--- config.mk ---
export PLATFORM = ihp-sg13g2
export DESIGN_NAME = read_instructions
export DESIGN_NICKNAME = d
export VERILOG_FILES = /design/src/rtl/read_instructions.sv
export SDC_FILE = /design/constraint.sdc
export NUM_CORES = 1
export LEC_CHECK = 0
export ABC_AREA = 1
export BUFFER_PORTS_ARGS = -buffer_cell sg13g2_buf_2
export CORE_AREA = 30 30 93 96
export DETAILED_ROUTE_END_ITERATION = 6
export DIE_AREA = 0 0 123 126
export PLACE_DENSITY_LB_ADDON = 0.3
export SLEW_MARGIN = 5
export SYNTH_ARGS = -nofsm -noshare
export SYNTH_HDL_FRONTEND = slang
export SYNTH_SLANG_ARGS = --single-unit
--- constraint.sdc ---
create_clock -name vclk -period 0.8
set_input_delay 0.04 -clock vclk [all_inputs]
set_output_delay 0.04 -clock vclk [all_outputs]
set_load 0.01 [all_outputs]
--- src/rtl/read_instructions.sv ---
// read_instructions: combinational instruction memory with default program, optional write port under IMEM_WRITE_EN
module read_instructions #(
  parameter int DEPTH = 64,
  parameter logic [31:0] NOP_WORD = 32'h0000_0013
) (
  input  logic        clk,
  input  logic        reset,
  input  logic [31:0] memAddress,
  output logic [31:0] instruction,
  output logic        misaligned,
  output logic        out_of_range,
  input  logic        wr_en,
  input  logic [31:0] wr_addr,
  input  logic [31:0] wr_data
);
  localparam int IW = $clog2(DEPTH);
  function automatic logic [31:0] dflt(input int i);
    case (i)
      0:       dflt = 32'h0050_0093;
      1:       dflt = 32'h0030_0113;
      2:       dflt = 32'h0020_81B3;
      3:       dflt = 32'h4020_8233;
      4:       dflt = 32'h0020_F2B3;
      5:       dflt = 32'h0020_E333;
      default: dflt = NOP_WORD;
    endcase
  endfunction
  logic [29:0] ridx;
  assign ridx         = memAddress[31:2];
  assign misaligned   = |memAddress[1:0];
  assign out_of_range = ridx >= 30'(DEPTH);
`ifdef IMEM_WRITE_EN
  logic [31:0] mem_q [DEPTH];
  logic [31:0] mem_d [DEPTH];
  logic [29:0] widx;
  logic        unused_wr;
  assign widx      = wr_addr[31:2];
  assign unused_wr = ^wr_addr[1:0];
  always_comb begin
    mem_d = mem_q;
    if (wr_en && widx < 30'(DEPTH)) mem_d[widx[IW-1:0]] = wr_data;
  end
  always_ff @(posedge clk or negedge reset)
    if (!reset) for (int i = 0; i < DEPTH; i++) mem_q[i] <= dflt(i);
    else mem_q <= mem_d;
  assign instruction = out_of_range ? NOP_WORD : mem_q[ridx[IW-1:0]];
`else
  logic unused_wr;
  assign unused_wr   = ^{clk, reset, wr_en, wr_addr, wr_data};
  assign instruction = out_of_range ? NOP_WORD : dflt(int'(ridx[IW-1:0]));
`endif
endmodule

* Yosys cells after proc, flatten, opt, wreduce, memory -nomap -nowiden
Cells that the tools add are included.
** Word-level totals
- Word-level logic and storage cells :: 10
- Input port bits :: 99
- Flip-flop bits (word level) :: 0
- Output and inout bits :: 34
** Operators by class
- Order comparisons :: 1
- Mux-type cells :: 2
- Reduce and logical (&&, ||, !) cells :: 2
- Equal/unequal tests :: 5
** Operators with widths (number)
- case mux 31 bit (6 select lines) :: 1
- two-way mux 32 bit :: 1
- greater-or-equal comparator 30 x 7 -> 1 bit, second input constant :: 1
- == test 6 x 2 -> 1 bit, second input constant :: 2
- == test 6 x 3 -> 1 bit, second input constant :: 2
- == test 6 x 1 -> 1 bit, second input constant :: 1
- zero test 6 bit :: 1
- OR reduction 2 bit :: 1

* Logic depth before layout (Yosys ltp)
Gate-level depths: netlist of run 1.
- Word-level depth :: 3
- Gate-level depth with buffers :: 8
- Mapped depth without buffers :: 7

* Least setup slack after synthesis of run 1
OpenSTA, ideal clock, no wires.
- Kind :: input -> output
- Start point :: input memAddress[19]
- End point :: output instruction[15]
- Cell stages on the path :: 8
- Data required time :: 0.760 ns
- Setup slack :: -0.109 ns
- Arrival time :: 0.869 ns
- Path buffers :: 1
- Cell sequence :: nor2_1 nand2_1 nor2_1 nand3_1 nor3_2 nor2_1 inv_1 buf_1
** Between the ends
- Longest elaborated chain between the ends :: 2
** Ends and longest elaborated chain
- start, declared :: RTL line 8 : input logic [31:0] memAddress,
- greater-or-equal comparator 30 x 7 -> 1 bit :: RTL line 31 : assign out_of_range = ridx >= 30'(DEPTH);
- via out_of_range :: RTL line 11 : output logic out_of_range,
- two-way mux 32 bit :: RTL line 50 : assign instruction = out_of_range ? NOP_WORD : dflt(int'(ridx[IW-1:0]));
- end, declared :: RTL line 9 : output logic [31:0] instruction,
The timed path passes the listed nets, and every way through them passes these cells.

* Worst setup path in the final report of run 1
- Start point :: input memAddress[31]
- End point :: output instruction[7]
** Between the ends
- Longest elaborated chain between the ends :: 2
** Ends and longest elaborated chain (RTL line)
- greater-or-equal comparator 30 x 7 -> 1 bit :: 31
- two-way mux 32 bit :: 50
Every way passes these cells.

==> results.txt, run 1 <==
Post-synthesis cell type count -> 14
Fin area -> 1250 µm²
Slew Limit Fails -> 0
FMAX -> 1140 MHz
Layout area overhead -> 121%
Metal2 Wirelength -> 1810 µm
Net Sw Frac -> 45.1%
Die H -> 126 µm
Count leader, synth -> buf_1
Violated checks -> setup timing
Tot Pwr -> 0.137 mW
Clock buf count -> 0
Final worst slack -> -74.9 ps
Syn Area/Cell -> 7.78 µm²
Tap Count -> 0
Critical path, cell by cell -> buf_8, nor2_2, nand2_2, nor2_2, nand3_1, buf_4, nor3_2, nand2_2, nand2b_2, buf_8
Startpoint types -> input port
Routed wire length -> 3380 µm
DR pass1 iterations -> 3
Leakage -> 182 nW
Sw power -> 0.0619 mW
Critical path required time -> 760 ps
Pint -> 0.0751 mW
VDD IR max -> 0.323 mV
Final setup vio count -> 12
Seq cells -> 0
Placed cell area -> 1030 µm²
Clock period minus worst slack -> 875 ps
IO Port Bufs -> 46
Share of the clock period used by the worst path -> 109%
CP Max Fanout -> 5
RSZ-0062 raised after global routing -> true
Status -> finished with violations
Die W -> 123 µm
Antenna diodes -> 0
Delay-heaviest family, CP -> simple AND/OR/NAND/NOR gates
Crit-path max cell delay -> 160 ps
Filler cells -> 283
DP Worst Slack -> -118 ps
Comb pwr share -> 99.9%
Sequential power -> 0 mW
Row cnt -> 17
Metal3 WL -> 1570 µm
Post-synth top cells -> buf_1 (22), nor2_1 (16), nand2_1 (12), inv_1 (7), nand3_1 (3)
Metal4 wire len -> 0 µm
Core Region -> 4010 µm²
Drt initial violations -> 8
CP endpoint kind -> output port
Final Non-Filler Cells -> 122
Hold Path Class -> input port to output port
Reg power frac -> 0%
Max-cap viol count -> 0
Global-route wire length before repair -> 4450 µm
Synth Instances -> 73
Final Hold Fails -> 0
Via count -> 453
Gr usage total -> 2.76%
Vias in the first global route -> 526
Reg area -> 0 µm²
Synthesized area -> 568 µm²
P per Cell Area -> 109 nW/µm²
Synth area leader -> buf_1
Cells after DPL -> 121
DP Wirelength -> 3190 µm
Layout cell share with drive strength beyond 1 -> 63.1%
DR DRC count -> 0
Crit Path Class -> input port to output port
Largest net degree at the start of global routing -> 7
GR Overflow Total -> 0
Routability cong. -> 0.591
Worst path buffer plus inverter count -> 3
Initial Util -> 14.2%
Via density -> 3.71
Slew @ Worst Pin -> 182 ps
Critical path arrival -> 830 ps
Critical Path Slowest Stage Cell -> nor3_2
Synth top area share -> 28.1%
Top cells by area, synth -> buf_1 (28%), nor2_1 (20%), nand2_1 (15%)
Max-fanout violation count -> 0
Initial antenna violation count -> 0
Slew headroom -> 92.7%
Full die area -> 15500 µm²
Post-route ant nets -> 0
Final #Nets -> 223
Syn. warnings -> 0
Combinational logic power -> 0.137 mW
Seq/Total Area, Yosys -> 0%
I/O pin count -> 133
Top Consumer -> combinational cells
Routed WL per cell -> 27.7 µm
==> logic make-up (layout without fill, tap and decap cells) <==
kind of cell  after synthesis  count (layout)  synth area share [%]
buf+inv                    29              60                  34.8
other cells                 2              20                  2.56
simple gates               42              42                  62.6
==> final cells by class <==
type                       count  area, µm²  area share [%]
timing repair buffer          53        628            50.1
inverter                       7       41.7            3.33
multi-input combinational     42        439            35.0
tie                           20        145            11.6
==> final timing paths <==
check             slack [ps]           start             end  cells past startpoint
setup / recovery         -70  memAddress[31]  instruction[7]                     10
hold / removal           270   memAddress[1]      misaligned                      3
==> tightest hold or removal path: cells and delay by family <==
family | cells | cell delay, ps
buffers and inverters | 2 | 130
and+or+nand+nor | 1 | 60
==> layout by cell type, fill, tap and decap left out, drive strengths merged <==
master and count:
nand2b 3, nand3 3, nor3 4, inv 7, tielo 17, tiehi 3, nand2 13, buf 53
or2 1, nor2 18
==> timing repair <==
action	4_1_cts	5_1_grt
endpoints found under the setup margin	12	12
gates resized for setup	20	7
hold buffers	0	0
setup buffers	1	0
pin swaps	14	11
==> routing by layer <==
metal   share of wire (%)  track usage, %
Metal2                 54            6.33
Metal5                  0               0
Metal3                 46            4.89
Metal4                  0               0
==> metrics by stage <==
| step | hold slack [ps] | util, % | setup TNS [ps] |
|---|---|---|---|
| floorplan | 118 | - | -202 |
| global placement | 270 | 25.7 | -984 |
| detailed placement | 272 | 25.7 | -1120 |
| CTS | 272 | 29.7 | -818 |
| global route | 286 | 31.3 | -1490 |
| finish | 268 | 31.3 | -638 |
==> power by group through the flow <==
| stage | registers [mW] | clock network, mW | logic, mW |
|---|---|---|---|
| after floorplan | 0 | 0 | 0.0549 |
| after global placement | 0 | 0 | 0.0960 |
| after detailed placement | 0 | 0 | 0.0989 |
| after CTS | 0 | 0 | 0.121 |
| after global routing | 0 | 0 | 0.151 |
(Power assumes the default switching activity.)
==> run 2, diff against run 1 <==
Settings changed: ABC_AREA 1 to 0, GPL_ROUTABILITY_DRIVEN set to 0.
==> results.txt, run 2 <==
Status -> finished with violations
Violated checks -> setup timing
Placed cell area -> 1060 µm²
Full die area -> 15500 µm²
FMAX -> 1170 MHz
Cells after DPL -> 107
Routed WL per cell -> 31.6 µm
Die H -> 126 µm
Post-route ant nets -> 0
Critical path arrival -> 820 ps
Fin area -> 1380 µm²
Seq/Total Area, Yosys -> 0%
Global-route wire length before repair -> 4820 µm
RSZ-0062 raised after global routing -> true
Max-fanout violation count -> 0
Hold-fix buffers at CTS -> 0
VDD IR max -> 0.564 mV
Layout cell share with drive strength beyond 1 -> 60.0%
Initial antenna violation count -> 0
Share of the clock period used by the worst path -> 107%
Comb pwr share -> 99.9%
Synth area leader -> nor4_2
Simple logic cell fraction of the synthesized area -> 62.1%
Max-cap viol count -> 0
Sequential power -> 0 mW
Synth top area share -> 31.5%
Synthesized area -> 622 µm²
Post-synthesis cell type count -> 19
Via count -> 472
Post-synth top cells -> buf_1 (22), nor4_2 (9), nor3_1 (6)
Syn. warnings -> 0
GR Overflow Total -> 0
Hold Path Class -> input port to output port
Die W -> 123 µm
Crit Path Class -> input port to output port
Vias in the first global route -> 529
Synth Instances -> 59
Net Sw Frac -> 41.4%
Critical path required time -> 760 ps
Drt initial violations -> 17
XOR/XNOR share of the synthesized area -> 0%
Slew Limit Fails -> 0
Post-synthesis mux area share -> 2.92%
Sw power -> 0.0656 mW
Slew headroom -> 94.4%
CP Max Fanout -> 8
Final Hold Fails -> 0
Reg power frac -> 0%
DR pass1 iterations -> 2
Startpoint types -> input port
Final #Nets -> 216
Routed wire length -> 3640 µm
Pint -> 0.0926 mW
DP Worst Slack -> -139 ps
DP Wirelength -> 3210 µm
Antenna diodes -> 0
Metal2 Wirelength -> 1800 µm
Seq cells -> 0
Count leader, synth -> buf_1
Syn Area/Cell -> 10.5 µm²
Slew @ Worst Pin -> 140 ps
Clock period minus worst slack -> 855 ps
Layout area overhead -> 122%
Gr usage total -> 2.96%
Combinational logic power -> 0.158 mW
I/O pin count -> 133
Setup TNS -> -433 ps
Clock buf count -> 0
Leakage -> 174 nW
P per Cell Area -> 115 nW/µm²
Reg area -> 0 µm²
Compound-gate portion of the synthesized area -> 1.46%
Core Region -> 4010 µm²
Most frequent cells in the layout -> buf_2 (41), tielo (17), nor4_2 (11)
CP endpoint kind -> output port
Filler cells -> 273
Via density -> 4.10
Top cells by area, synth -> nor4_2 (31%), buf_1 (26%), nor3_1 (8.7%)
Row cnt -> 17
DR DRC count -> 0
IO Port Bufs -> 46
Largest net degree at the start of global routing -> 9
Initial Util -> 15.5%
Tap Count -> 0
Final setup vio count -> 13
Largest family of logic cells by synthesized area -> simple AND/OR/NAND/NOR gates
Final Non-Filler Cells -> 115
Metal4 wire len -> 0 µm
Leading cell type in the layout, fill and taps excluded -> buf_2
Final worst slack -> -55.4 ps
Top Consumer -> combinational cells
Metal3 WL -> 1840 µm
## run 2: path summary, 6_finish.rpt
| kind | to | slack, ps | cells after the start | startpoint |
|---|---|---|---|---|
| max | instruction[20] | -60 | 7 | memAddress[17] |
| min | misaligned | 270 | 3 | memAddress[1] |
## run 2: cell families (layout without fill, tap and decap cells)
family          Yosys count  in the layout
buf+inv                  25             63
simple gates             30             30
compound gates            1              1
other cells               2             20
mux                       1              1
## run 2: power by group through the flow
stage          clock (mW)  sequential [mW]  combinational (mW)
2_1_floorplan           0                0              0.0586
3_5_place_dp            0                0               0.106
3_3_place_gp            0                0               0.104
5_1_grt                 0                0               0.172
4_1_cts                 0                0               0.127
## run 2: metrics by stage
step,power [mW],utilization [%],hold slack (ps)
after floorplan,0.0586,-,110
after global placement,0.104,26.3,268
after detailed placement,0.106,26.3,273
after CTS,0.127,31.7,273
after global routing,0.172,34.5,281
final,0.158,34.5,270
## run 2: final cells by class
class / instances / area [µm²] / share of cell area (%)
inverters: 1 / 5.44 / 0.394
multi-input cells: 32 / 472 / 34.1
tie cells: 20 / 145 / 10.5
repair buffers: 62 / 760 / 55.0
## run 2: layer usage
layer   track usage [%]  part of all wire, %  vias up
Metal4                0                    0        0
Metal5                0                    0        -
Metal1                -                    -      275
Metal3             5.29                   51        0
Metal2             6.72                   49      197
## run 2: critical path, cell delays in order
cell and delay (ps):
buf_16 60, nor4_2 140, nand4_1 140, buf_4 130, buf_8 80, nor4_2 110, buf_2 110
## run 2: what timing repair did
| action | CTS | global route |
|---|---|---|
| cloned | 0 | 0 |
| pin swaps | 14 | 6 |
| setup buffers | 8 | 0 |
| gates resized for setup | 14 | 8 |
| setup endpoints to repair | 13 | 13 |
==> run 3, diff against run 2 <==
Settings changed: PLACE_DENSITY set to 0.71, PLACE_DENSITY_LB_ADDON 0.3 to unset.
Clock period 0.8 ns to 0.87 ns, I/O delays scaled along.
==> results.txt, run 3 (synthesized netlist as in run 2, its figures left out) <==
Die H -> 126 µm
P per Cell Area -> 100 nW/µm²
Startpoint types -> input port
Post-route ant nets -> 0
Seq cells -> 0
Tap Count -> 0
Slew headroom -> 94.9%
Core Region -> 4010 µm²
DR DRC count -> 0
Slew @ Worst Pin -> 128 ps
Critical path arrival -> 790 ps
Full die area -> 15500 µm²
Max-cap viol count -> 0
Slew Limit Fails -> 0
Hold Path Class -> input port to output port
Sequential power -> 0 mW
Final setup vio count -> 0
Comb pwr share -> 99.9%
Routed wire length -> 3370 µm
Status -> completed
Most frequent cells in the layout -> buf_2 (45), tielo (17), nor4_2 (11)
Setup TNS -> 0 ps
Top Consumer -> combinational cells
RSZ-0062 raised after global routing -> true
Sw power -> 0.0580 mW
Gr usage total -> 2.66%
Largest net degree at the start of global routing -> 9
DP Wirelength -> 3090 µm
Combinational logic power -> 0.122 mW
Fin area -> 1210 µm²
Via count -> 439
Crit path from -> memAddress[17]
Initial antenna violation count -> 0
Leakage -> 179 nW
DR pass1 iterations -> 2
Leading cell type in the layout, fill and taps excluded -> buf_2
Layout cell share with drive strength beyond 1 -> 62.4%
FMAX -> 1200 MHz
Max-fanout violation count -> 0
CP endpoint kind -> output port
Global-route wire length before repair -> 4150 µm
GR Overflow Total -> 0
Final #Nets -> 210
VDD IR max -> 0.537 mV
Clock buf count -> 0
Routed WL per cell -> 30.9 µm
Drt initial violations -> 15
Critical path required time -> 830 ps
Critical Path Sink -> instruction[14]
Crit Path Class -> input port to output port
IO Port Bufs -> 46
Reg area -> 0 µm²
Share of the clock period used by the worst path -> 96.1%
Pint -> 0.0636 mW
Net Sw Frac -> 47.7%
CP Max Fanout -> 8
Placed cell area -> 1040 µm²
Vias in the first global route -> 442
Die W -> 123 µm
Worst Hold Path Cells -> 3
Reg power frac -> 0%
Filler cells -> 295
Clock period minus worst slack -> 836 ps
Layout area overhead -> 94.8%
Row cnt -> 17
Antenna diodes -> 0
Final Hold Fails -> 0
Initial Util -> 15.5%
I/O pin count -> 133
Hold-fix buffers at CTS -> 0
Via density -> 4.03
==> run 3: cell types whose count changed in the layout (fill, tap and decap cells not counted) <==
| cell | before | now |
|---|---|---|
| buf_1 | 10 | 5 |
| buf_16 | 3 | 1 |
| buf_2 | 41 | 45 |
| buf_4 | 1 | 2 |
| buf_8 | 7 | 3 |
==> run 3: power by group through the flow <==
stage                     Combinational, mW  Sequential, mW  Clock [mW]
after global routing                  0.133               0           0
after detailed placement             0.0966               0           0
after CTS                             0.104               0           0
after floorplan                      0.0539               0           0
after global placement               0.0954               0           0
==> run 3: critical path, cell delays in order <==
cell and delay, ps:
buf_16 60, nor4_2 130, nand4_1 140, buf_4 130, buf_1 80, nor3_2 100, buf_2 110
==> run 3: layout make-up <==
class | count | area (µm²) | area share [%]
multi-input combinational | 32 | 472 | 38.9
timing repair buffer | 56 | 590 | 48.7
tie | 20 | 145 | 12.0
inverter | 1 | 5.44 | 0.449
==> run 3: what timing repair did <==
item / in CTS / in global routing
cloned: 0 / 0
pin swaps: 1 / 10
setup buffers: 0 / 4
setup endpoints to repair: 9 / 13
resized for setup: 4 / 10
==> run 3: routing by layer <==
metal	up-vias	routed length (µm)	global-route usage [%]	share of wire [%]
Metal3	0	1260	3.60	37
Metal1	265	-	-	-
Metal5	-	0	0	0
Metal4	0	0	0	0
Metal2	174	2110	7.56	63
==> run 3: worst min-delay path by stage <==
stage | startpoint | endpoint | slack, ps
6_report | memAddress[1] | misaligned | 270
5_1_grt | memAddress[1] | misaligned | 280
4_1_cts | memAddress[1] | misaligned | 280
3_5_place_dp | memAddress[1] | misaligned | 280
3_3_place_gp | memAddress[1] | misaligned | 280
2_1_floorplan | memAddress[2] | instruction[12] | 120
==> run 3: metrics by stage <==
step / hold slack, ps / std cells / setup WS (ps) / total power, mW / util (%)
floorplan: 117 / 77 / 26.3 / 0.0539 / -
finish: 275 / 109 / 34.0 / 0.122 / 30.2
global placement: 276 / 105 / -35.3 / 0.0954 / 26.0
global route: 282 / 109 / -24.6 / 0.133 / 30.2
CTS: 277 / 105 / -9.18 / 0.104 / 27.3
detailed placement: 276 / 105 / -30.0 / 0.0966 / 26.0
